`src/rtl/rc_accumulator_pkg.sv`:
```
// rtl/rc_accumulator_pkg.sv - shared widths and state encodings for the accumulator
//
// Purpose : Holds the adder width, the operand-count width and the two-bit
//           controller state encodings used by rc_accumulator.
// Ports   : none (package)
package rc_accumulator_pkg;

    localparam int RC_ADDR_BANDWITH = 4;
    localparam int RC_ACC_COUNT_W   = 4;

    typedef enum logic [1:0] {
        RC_ACC_IDLE = 2'b00,
        RC_ACC_ACC  = 2'b01,
        RC_ACC_DONE = 2'b10
    } rc_acc_state_e;

endpackage

```
`src/rtl/RC_Adder.sv`:
```
// rtl/RC_Adder.sv - combinational ripple-carry adder
//
// Purpose : WIDTH-bit ripple-carry adder built from a chain of full adders.
// Ports   : A, B  - operands
//           Sum   - A + B modulo 2^WIDTH
//           Cout  - carry out of the most significant bit
module RC_Adder #(
    parameter int WIDTH = 4
) (
    input  logic [WIDTH-1:0] A,
    input  logic [WIDTH-1:0] B,
    output logic [WIDTH-1:0] Sum,
    output logic             Cout
);

    logic [WIDTH:0] w_carry;

    assign w_carry[0] = 1'b0;

    for (genvar i = 0; i < WIDTH; i++) begin : g_fa
        assign Sum[i]       = A[i] ^ B[i] ^ w_carry[i];
        assign w_carry[i+1] = (A[i] & B[i]) | (w_carry[i] & (A[i] ^ B[i]));
    end

    assign Cout = w_carry[WIDTH];

endmodule

```
`src/rtl/rc_accumulator.sv`:
```
// rtl/rc_accumulator.sv - streaming multi-operand accumulator around RC_Adder
//
// Purpose : After start, accepts num_ops operands over a valid/ready stream,
//           sums them modulo 2^WIDTH through RC_Adder (sum fed back as A),
//           keeps a sticky OR of every carry, then holds the result on a
//           valid/ready output until taken.
// Ports   : clk, rst_n          - clock, asynchronous active-low reset
//           start, num_ops      - run command and operand count (IDLE only)
//           in_valid/in_ready/in_data    - operand stream
//           out_valid/out_ready/out_sum/out_carry - result stream
//           busy                - high whenever not IDLE
module rc_accumulator
    import rc_accumulator_pkg::*;
#(
    parameter int WIDTH   = RC_ADDR_BANDWITH,
    parameter int COUNT_W = RC_ACC_COUNT_W
) (
    input  logic               clk,
    input  logic               rst_n,
    input  logic               start,
    input  logic [COUNT_W-1:0] num_ops,
    input  logic               in_valid,
    input  logic [WIDTH-1:0]   in_data,
    output logic               in_ready,
    output logic               out_valid,
    input  logic               out_ready,
    output logic [WIDTH-1:0]   out_sum,
    output logic               out_carry,
    output logic               busy
);

    rc_acc_state_e      r_state;
    logic [WIDTH-1:0]   r_acc;
    logic               r_sticky;
    logic [COUNT_W-1:0] r_remaining;

    rc_acc_state_e      w_state_nxt;
    logic [WIDTH-1:0]   w_acc_nxt;
    logic               w_sticky_nxt;
    logic [COUNT_W-1:0] w_remaining_nxt;

    logic [WIDTH-1:0]   w_sum;
    logic               w_cout;
    logic               w_done;

    RC_Adder #(
        .WIDTH (WIDTH)
    ) u_adder (
        .A    (r_acc),
        .B    (in_data),
        .Sum  (w_sum),
        .Cout (w_cout)
    );

    always_ff @(posedge clk or negedge rst_n) begin
        if (!rst_n) begin
            r_state     <= RC_ACC_IDLE;
            r_acc       <= '0;
            r_sticky    <= 1'b0;
            r_remaining <= '0;
        end else begin
            r_state     <= w_state_nxt;
            r_acc       <= w_acc_nxt;
            r_sticky    <= w_sticky_nxt;
            r_remaining <= w_remaining_nxt;
        end
    end

    always_comb begin
        w_state_nxt     = r_state;
        w_acc_nxt       = r_acc;
        w_sticky_nxt    = r_sticky;
        w_remaining_nxt = r_remaining;
        case (r_state)
            RC_ACC_IDLE: begin
                if (start) begin
                    w_acc_nxt    = '0;
                    w_sticky_nxt = 1'b0;
                    // A zero-length run skips ACC and reports an empty sum.
                    if (num_ops != '0) begin
                        w_remaining_nxt = num_ops;
                        w_state_nxt     = RC_ACC_ACC;
                    end else begin
                        w_state_nxt     = RC_ACC_DONE;
                    end
                end
            end
            RC_ACC_ACC: begin
                // in_ready is constant high here, so in_valid alone is the handshake.
                if (in_valid) begin
                    w_acc_nxt       = w_sum;
                    w_sticky_nxt    = r_sticky | w_cout;
                    w_remaining_nxt = r_remaining - COUNT_W'(1);
                    if (r_remaining == COUNT_W'(1)) begin
                        w_state_nxt = RC_ACC_DONE;
                    end
                end
            end
            RC_ACC_DONE: begin
                if (out_ready) begin
                    w_state_nxt = RC_ACC_IDLE;
                end
            end
            default: begin
                w_state_nxt = RC_ACC_IDLE;
            end
        endcase
    end

    // All outputs decode from registers only; the result is masked outside DONE.
    assign w_done    = (r_state == RC_ACC_DONE);
    assign in_ready  = (r_state == RC_ACC_ACC);
    assign out_valid = w_done;
    assign busy      = (r_state != RC_ACC_IDLE);
    assign out_sum   = w_done ? r_acc : '0;
    assign out_carry = w_done & r_sticky;

endmodule

```
`config.mk`:
```
export PLATFORM = ihp-sg13g2
export DESIGN_NAME = rc_accumulator
export DESIGN_NICKNAME = d
export VERILOG_FILES = /design/src/rtl/rc_accumulator_pkg.sv /design/src/rtl/RC_Adder.sv /design/src/rtl/rc_accumulator.sv
export SDC_FILE = /design/constraint.sdc
export NUM_CORES = 1
export LEC_CHECK = 0
export BUFFER_PORTS_ARGS = -buffer_cell sg13g2_buf_2
export CORE_MARGIN = 35
export CORE_UTILIZATION = 30
export DETAILED_ROUTE_END_ITERATION = 6
export HOLD_SLACK_MARGIN = 0.03
export SETUP_SLACK_MARGIN = 0.15
export SLEW_MARGIN = 5
export SYNTH_ARGS = -nofsm -noshare
export SYNTH_HDL_FRONTEND = slang
export SYNTH_SLANG_ARGS = --single-unit
```
`constraint.sdc`:
```
create_clock -name clk -period 1.4 [get_ports clk]
set_clock_uncertainty 0.1 [all_clocks]
set_input_delay 0.14 -clock clk [delete_from_list [all_inputs] [get_ports clk]]
set_output_delay 0.14 -clock clk [all_outputs]
set_load 0.005 [all_outputs]
```
### Word level (Yosys, flattened, before mapping)

Cells that the tools add are included.

| word-level totals | value |
|---|---|
| bits in registers | 11 |
| bits of input ports | 13 |
| output and inout port bits | 8 |

| cells by class | value |
|---|---|
| add/sub/neg operators | 1 |
| eq/ne operators | 8 |
| muxes and demuxes | 17 |
| bitwise gates (word level) | 19 |
| reductions and logical operators | 7 |

Operators with widths:

| kind | number |
|---|---|
| $mux 4 | 6 |
| $pmux 4 s2 | 2 |
| $mux 2 | 5 |
| $and 1x1->1 | 8 |
| $ne 2x2->1 const B | 4 |
| $reduce_and 4->1 | 2 |
| $xor 1x1->1 | 7 |
| $pmux 2 s3 | 1 |
| $eq 4x1->1 const B | 1 |
| $or 1x1->1 | 4 |
| $reduce_bool 2->1 | 2 |
| $reduce_bool 4->1 | 1 |
| $sub 4x1->4 const B | 1 |
| $reduce_and 3->1 | 1 |
| $eq 2x1->1 const B | 1 |
| $eq 2x2->1 const B | 1 |
| $logic_not 2->1 | 1 |
| $mux 1 | 2 |
| $ne 2x1->1 const B | 1 |
| $pmux 1 s2 | 1 |

### Longest topological paths before layout

Gate-level depths: netlist of run 1.

| depth | value |
|---|---|
| word-level depth | 10 |
| gate-level depth with buffers | 6 |
| gate-level depth less buffers | 5 |

### Cells and area by module

Synthesis of run 1 repeated with hierarchy kept, for this count alone.

| unflattened totals | value |
|---|---|
| cell total of the unflattened synthesis | 97 |
| area, all modules | 1,424.2 um2 |

By module, submodules not included:

| module | instances | cells each | area an instance (um2) | seq. area each (um2) |
|---|---|---|---|---|
| rc_accumulator | 1 | 78 | 1,202.8 | 538.9 |
| RC_Adder | 1 | 19 | 221.4 | 0.0 |

### Worst setup path after synthesis of run 1

OpenSTA, ideal clock, no wires.

| path | value |
|---|---|
| path type | reg2reg |
| start point | reg r_state[0] |
| end point | reg r_remaining[0] |
| setup time | 0.124 ns |
| arrival | 0.749 ns |
| required time | 1.176 ns |
| path slack | 0.428 ns |
| cell stages (with the launch flop) | 7 |
| path buffers | 1 |
| period minus slack after synthesis | 0.972 ns |
| cell sequence | dfrbpq_1 buf_8 mux2_1 nand2b_2 a21oi_2 a21o_1 o21ai_1 |

| between the ends | value |
|---|---|
| longest elaborated chain between the ends | 3 |
| elaborated cells on any way between the ends | 8 |
| classes of those cells | 4 x eq/ne; 1 x mux; 3 x reduce/logical |

RTL lines:

| item | line | source |
|---|---|---|
| start, declared | rc_accumulator.sv:32 | `rc_acc_state_e r_state;` |
| start signal, assigned | rc_accumulator.sv:62 | `r_state <= w_state_nxt;` |
| $eq 2x1->1 / $logic_not 2->1 (equally long branches) | rc_accumulator.sv:74 | `case (r_state)` |
| $ne 2x2->1 (no line) / $reduce_bool 2->1 (equally long branches) | - |  |
| $reduce_and 4->1 (no line) | - |  |
| end signal, assigned | rc_accumulator.sv:65 | `r_remaining <= w_remaining_nxt;` |
| end, declared | rc_accumulator.sv:35 | `logic [COUNT_W-1:0] r_remaining;` |

Parallel ways exist; a longest one is shown, timed or not.
A chain may end at the register's enable or synchronous reset.

### Worst setup path after layout of run 1

| path | value |
|---|---|
| start point | reg r_state[0] |
| end point | out in_ready |

| between the ends | value |
|---|---|
| longest elaborated chain between the ends | 1 |

RTL lines:

| item | line | source |
|---|---|---|
| $eq 2x1->1 | rc_accumulator.sv:112 | `assign in_ready = (r_state == RC_ACC_ACC);` |
| end, declared | rc_accumulator.sv:24 | `output logic in_ready,` |

No other way between the ends.

==> out/qor.yml, run 1 <==
rows: 16
netlist_area_um2: 1330
grt_max_degree: 9
status: "complete, no violations"
yosysTopAreaCell: "dfrbpq_1"
fin_setup_tns_ns: 0
routed_via_density: 5.56
leakagePower_nw: 156
netlist_top_cells_area: "dfrbpq_1 40%, o21ai_1 8.2%, nand2_1 5.5%, nor2_1 4.9%, mux2_1 4.1%"
worstPathRequired_ns: 1.16
synthToLayoutAreaGrowth_pct: 17.8
drv_fanout: 0
syn-instance-count: 92
final-hold-violation-count: 0
hp-class: "in -> reg"
crit_path_max_fanout: 8
antenna_found_initial: 0
yosys_most_used_dff: "dfrbpq_1"
slew_viol_final: 0
coreArea_um2: 4010
rr_worst_depth: 5
portBuffers: 20
startpoint: "r_state[0]"
fin_nets: 135
clk_path_buf_depth: 2
yosysWarnings: 1
drt-total-wl_um: 2960
grt_overflow: 0
clk_pin_slew_ns: 0.07
rsz0062_at_grt: "no"
finalCritPeriodShare_pct: 81.5
dieWidth_um: 137
synth.most_common_cell: "o21ai_1"
syn_avg_cell_area_um2: 14.5
post-dp-hpwl_um: 2470
clock_latency_ns: 0.17
setup_viol: 0
place_area_um2: 1500
fp.dieH_um: 137
grt_usage_pct: 2.23
firstDrtPassIters: 2
initial_core_util_pct: 33.2
cp-end-kind: "output port"
hp-start: "in_data[0]"
die_area_um2: 18700
fin_area_um2: 1570
synth_top_area_share_pct: 40.5
grt_pass1_vias: 736
cts.sinks: 11
drive_above_1_share_pct: 24.8
slew_headroom_pct: 91.5
cts_hold_buf: 0
cp.arrival_ns: 0.90
r2r-end: "r_remaining[1]"
period_minus_slack_ns: 1.14
io_pins: 21
fmax_mhz: 876
cts_tree: "built"
num_vias: 673
rrSetupSlack_ns: 0.30
wl_per_cell_um: 24.4
synth_nets: 105
startpoint_type: "flip-flop"
grt_pass1_wl_um: 4500
yosysUniqueCellTypes: 27
worstMarginPinSlew_ns: 0.212
globalplace.congestion: 0.520
cp-endpoint: "in_ready"
worstReg2RegStart: "r_state[0]"
drt_iter0_markers: 25
hold_ws_ns: 0.0589
numCtsBuffers: 3
synthTopCellsByCount: "12 x o21ai_1, 11 x dfrbpq_1, 10 x nand2_1"
n_tap_cell: 0
cts-root-buf: "buf_2"
cap_violations: 0
ys_ff_latch: 11
ys_seq_area_share_pct: 40.5
fillCellCount: 275
antenna_cells: 0
drcViolationCount: 0
htree_levels: 1
critPathKind: "reg -> out"
ir_worst_vdd_mv: 3.58
power.density_nw_per_um2: 783
ant_nets: 0
[per-stage QoR]
step	std cells	util [%]	setup WS [ns]	power, mW
3_5_place_dp	113	37.5	0.244	1.11
4_1_cts	117	38.3	0.168	1.22
2_1_floorplan	92	-	0.428	1.01
5_1_grt	121	39.2	0.178	1.32
3_3_place_gp	113	37.5	0.308	1.09
6_report	121	39.2	0.259	1.23
[repair_timing]
action | CTS | global route
resized for setup | 0 | 2
endpoints found under the setup margin | 0 | 8
hold endpoints to repair | 0 | 0
setup buffers | 0 | 4
[flip-flops by register name (all words and copies together), names as in the netlist]
signal	count
r_acc	4
r_remaining	4
r_state	2
r_sticky	1
[routing by layer]
metal | routed length (µm) | global-route usage, % | up-vias
Metal4 | 14 | 0 | 0
Metal1 | - | - | 380
Metal3 | 1510 | 4.15 | 6
Metal2 | 1430 | 4.80 | 287
Metal5 | 0 | 0 | -
[power breakdown]
| part | switching (mW) | internal [mW] | total [mW] |
|---|---|---|---|
| combinational | 0.205 | 0.202 | 0.406 |
| clock | 0.0687 | 0.0451 | 0.114 |
| sequential | 0.0986 | 0.610 | 0.708 |
[worst min-delay path by stage]
stage / to / depth (start not counted)
after detailed placement: r_sticky / 2
after global placement: r_sticky / 2
final: r_acc[0] / 3
after floorplan: r_acc[0] / 0
after global routing: r_acc[0] / 3
after CTS: r_acc[0] / 3
[worst max-delay path: stages, from the launching register on]
cell and delay [ns]:
dfrbpq_2 0.25, nor2b_2 0.18, buf_1 0.18, buf_2 0.12
[cells by family (layout without fill, tap and decap cells)]
group	count (synthesis)	count (layout)	synth area share (%)
AND/OR/NAND/NOR	43	43	29.3
AO/OA/AOI/OAI	23	23	16.9
flip-flops	11	11	40.5
buffers and inverters	8	37	4.91
XOR/XNOR	4	4	4.36
multiplexers	3	3	4.09
[layout by cell type (no fill, tap or decap), types with 5 or more instances in the layout]
master / count
inv_1: 7
nand2_1: 10
nor2_1: 9
and2_1: 5
buf_1: 7
a21oi_1: 5
dfrbpq_1: 10
nand2b_1: 5
buf_2: 23
o21ai_1: 12
[cell type report]
class                   count  area [µm²]  share of cell area (%)
flip-flops and latches     11         541                    34.5
clock buffers               3        27.2                    1.73
repair buffers             27         232                    14.8
clock inverters             1        5.44                   0.347
multi-input cells          73         731                    46.6
inverters                   6        32.7                    2.08
Note: power is estimated with default switching activity, not from simulation.
==> run 2, diff against run 1 <==
Clock period 1.4 ns to 1.12 ns, I/O delays scaled along.
==> out/qor.yml, run 2 (synthesis gave the netlist of run 1 again) <==
initial_core_util_pct: 33.2
fmax_mhz: 984
startpoint_type: "flip-flop"
coreArea_um2: 4010
antenna_found_initial: 0
grt_overflow: 0
most-common-layout-cells: "23 x buf_2, 15 x buf_1, 12 x o21ai_1"
die_area_um2: 18700
antenna_cells: 0
period_minus_slack_ns: 1.02
rsz0062_at_grt: "yes"
top_layer: "Metal4"
setup_viol: 0
dieWidth_um: 137
cp-end-kind: "flip-flop"
wirelength_metal2_um: 1680
ant_nets: 0
rows: 16
drcViolationCount: 0
fin_nets: 150
drt-total-wl_um: 3420
status: "complete, no violations"
crit_path_max_fanout: 4
hp-class: "in -> reg"
cp.arrival_ns: 0.97
worstMarginPinSlew_ns: 0.216
grt_usage_pct: 2.43
cap_violations: 0
clk_path_buf_depth: 2
fin_setup_tns_ns: 0
n_tap_cell: 0
wl_per_cell_um: 25.1
drv_fanout: 0
fin_cells: 136
cts-root-buf: "buf_2"
portBuffers: 20
cts_hold_buf: 0
grt_pass1_wl_um: 5030
worstPathRequired_ns: 1.07
reg_top3: "r_acc x4, r_remaining x4, r_state x2"
io_pins: 21
wl_metal3_um: 1700
globalplace.congestion: 0.515
finalCritPeriodShare_pct: 90.8
ir_worst_vdd_mv: 11.4
clock_latency_ns: 0.17
num_vias: 790
cts.sinks: 11
slew_viol_final: 0
fp.dieH_um: 137
final-hold-violation-count: 0
slew_headroom_pct: 91.4
grt_pass1_vias: 814
synthToLayoutAreaGrowth_pct: 37.2
routed_via_density: 5.81
drt_iter0_markers: 12
htree_levels: 1
cts_tree: "built"
final_common_cell: "buf_2"
power.density_nw_per_um2: 998
clk_pin_slew_ns: 0.07
post-dp-hpwl_um: 2450
leakagePower_nw: 147
critPathKind: "reg -> reg"
drive_above_1_share_pct: 33.1
numCtsBuffers: 3
firstDrtPassIters: 4
placed_cells: 114
grt_max_degree: 9
dr_wl_metal4_um: 39
[run 2: cell count changes in the layout (fill, tap and decap cells not counted), moves of 2 or more]
cell	change
a21oi_1	-2
a21oi_2	+2
buf_1	+8
buf_8	+7
dfrbpq_1	-3
dfrbpq_2	+3
[run 2: what timing repair did]
action                                  CTS  global route
cloned                                    0             0
resized for setup                        12             9
setup buffers                            15             3
pin swaps                                 9             7
endpoints found under the setup margin   15            17
[run 2: final timing paths]
path                             from        endpoint  slack (ns)  cells after the start
min reg2reg                  r_sticky        r_sticky        0.20                      2
max                        r_state[0]  r_remaining[3]        0.10                      6
max reg2reg                r_state[0]  r_remaining[3]        0.10                      6
min in group asynchronous       rst_n        r_sticky        0.09                      1
max in group asynchronous       rst_n  r_remaining[1]        0.62                      2
min                        in_data[0]        r_acc[0]        0.05                      3
[run 2: metal layers]
metal,vias up,track usage (%)
Metal5,-,0
Metal4,0,0
Metal3,13,4.54
Metal2,369,5.22
Metal1,408,-
[run 2: where the power goes]
| part | internal, mW | switching, mW |
|---|---|---|
| logic | 0.438 | 0.345 |
| clock network | 0.0564 | 0.0859 |
| registers | 0.769 | 0.128 |
| total | 1.26 | 0.559 |
[run 2: layout make-up]
cell class	count	area [µm²]
Inverter	6	32.7
Clock inverter	1	5.44
Sequential cell	11	546
Multi-Input combinational cell	73	760
Fill cell	253	2180
Timing Repair Buffer	42	455
Clock buffer	3	27.2
[run 2: stage by stage]
stage	hold slack, ns	setup slack (ns)	power, mW	utilization, %	instance area [µm²]
5_1_grt	0.0528	0.0558	1.93	45.6	1830
3_5_place_dp	0.183	0.0493	1.38	37.7	1510
6_report	0.0528	0.104	1.82	45.6	1830
2_1_floorplan	0.109	0.148	1.26	-	1330
3_3_place_gp	0.176	0.0931	1.37	37.7	1510
4_1_cts	0.0401	0.124	1.67	43.0	1720
[run 2: worst max-delay path, stage by stage (launching register included)]
cell and delay (ns):
dfrbpq_2 0.22, nor2b_2 0.16, buf_2 0.11, buf_1 0.09, nand2b_1 0.09, a21oi_2 0.09
a21oi_1 0.04
==> run 3, diff against run 2 <==
Settings changed: CTS_CLUSTER_DIAMETER from default to 100, PLACE_DENSITY from default to 0.52.
==> out/qor.yml, run 3 (synthesis gave the netlist of run 1 again) <==
worstPathRequired_ns: 1.07
num_vias: 747
cts_tree: "built"
final_common_cell: "buf_2"
coreArea_um2: 4010
fin_setup_tns_ns: 0
die_area_um2: 18700
finalCritPeriodShare_pct: 89.9
fin_nets: 149
fin_area_um2: 1730
grt_overflow: 0
setup_viol: 0
utilization_pct: 43.2
wl_per_cell_um: 23.3
portBuffers: 20
clk_pin_slew_ns: 0.07
synthToLayoutAreaGrowth_pct: 30.0
dr_wl_metal4_um: 26
startpoint: "r_state[0]"
slew_headroom_pct: 91.4
drive_above_1_share_pct: 28.1
cp.arrival_ns: 0.95
antenna_found_initial: 0
fp.dieH_um: 137
htree_levels: 1
grt_usage_pct: 2.35
hp-class: "in -> reg"
drcViolationCount: 0
hp-start: "num_ops[3]"
rsz0062_at_grt: "yes"
wirelength_metal2_um: 1650
rows: 16
cts.sinks: 11
hold_ws_ns: 0.0753
r2r-end: "r_remaining[0]"
cts-root-buf: "buf_2"
holdPathEnd: "r_remaining[3]"
post-dp-hpwl_um: 2350
fmax_mhz: 993
numCtsBuffers: 3
grt_pass1_wl_um: 4820
cap_violations: 0
grt_max_degree: 9
crit_path_max_fanout: 8
worstMarginPinSlew_ns: 0.217
power.density_nw_per_um2: 959
wl_metal3_um: 1470
ir_worst_vdd_mv: 20.3
cp-end-kind: "flip-flop"
io_pins: 21
status: "complete, no violations"
antenna_cells: 0
leakagePower_nw: 149
dieWidth_um: 137
startpoint_type: "flip-flop"
globalplace.congestion: 0.506
routed_via_density: 5.53
clock_latency_ns: 0.17
drt-total-wl_um: 3150
drv_fanout: 0
ant_nets: 0
fillCellCount: 264
n_tap_cell: 0
clk_path_buf_depth: 2
reg_top3: "r_acc x4, r_remaining x4, r_state x2"
period_minus_slack_ns: 1.01
rr_worst_depth: 5
rrSetupSlack_ns: 0.11
initial_core_util_pct: 33.2
grt_pass1_vias: 777
critPathKind: "reg -> reg"
firstDrtPassIters: 3
worstReg2RegStart: "r_state[0]"
most-common-layout-cells: "23 x buf_2, 18 x buf_1, 12 x o21ai_1"
slew_viol_final: 0
drt_iter0_markers: 41
whs_path_depth: 3
place_area_um2: 1510
final-hold-violation-count: 0
## run 3: changes by cell type in the layout (fill, tap and decap cells not counted)
cell / previous run / this run
nor2_1: 8 / 7
dlygate4sd3_1: 0 / 1
nand2_1: 9 / 10
buf_1: 15 / 18
nand2_2: 2 / 1
nor4_2: 2 / 1
buf_8: 7 / 2
nor4_1: 0 / 1
a21oi_1: 3 / 4
a21oi_2: 3 / 2
nor2_2: 1 / 2
## run 3: worst max path at each step
stage / to / cells past startpoint
after floorplan: r_remaining[0] / 6
after global placement: r_acc[1] / 5
after detailed placement: r_acc[1] / 5
after CTS: out_carry / 3
after global routing: r_acc[1] / 5
final: r_remaining[0] / 5
## run 3: area by class of cell
| class | instances | area (µm²) | area share, % |
|---|---|---|---|
| multi-input combinational | 73 | 744 | 43.0 |
| inverter | 6 | 32.7 | 1.89 |
| sequential | 11 | 546 | 31.6 |
| timing repair buffer | 41 | 376 | 21.7 |
| clock buffer | 3 | 27.2 | 1.57 |
| clock inverter | 1 | 5.44 | 0.314 |
## run 3: layer usage
layer / part of all wire [%] / vias up / track usage [%]
Metal2: 53 / 330 / 5.56
Metal3: 47 / 10 / 4.00
Metal5: 0 / - / 0
Metal4: 0.83 / 0 / 0
Metal1: - / 407 / -
## run 3: critical path: stages (launching register included)
cell      delay, ns
dfrbpq_2       0.23
buf_1          0.11
nor2_2         0.11
a21oi_2        0.15
a21o_1         0.15
o21ai_1        0.03
## run 3: metrics by stage
step	setup slack, ns	cells	power, mW
2_1_floorplan	0.148	92	1.26
4_1_cts	0.136	134	1.64
6_report	0.113	135	1.66
3_3_place_gp	0.0745	114	1.39
5_1_grt	0.0700	135	1.77
3_5_place_dp	0.0706	114	1.38
## run 3: power by group
group / total (mW) / internal (mW) / switching, mW
logic: 0.632 / 0.329 / 0.303
clock network: 0.148 / 0.0565 / 0.0910
registers: 0.880 / 0.768 / 0.112
## run 3: timing repair
item                                   CTS  global route
cloned                                   0             0
pin swaps                                7             6
setup buffers                           15             1
resized for setup                       10             1
endpoints found under the hold margin    1             0
setup endpoints to repair               15            16
hold buffers                             1             0
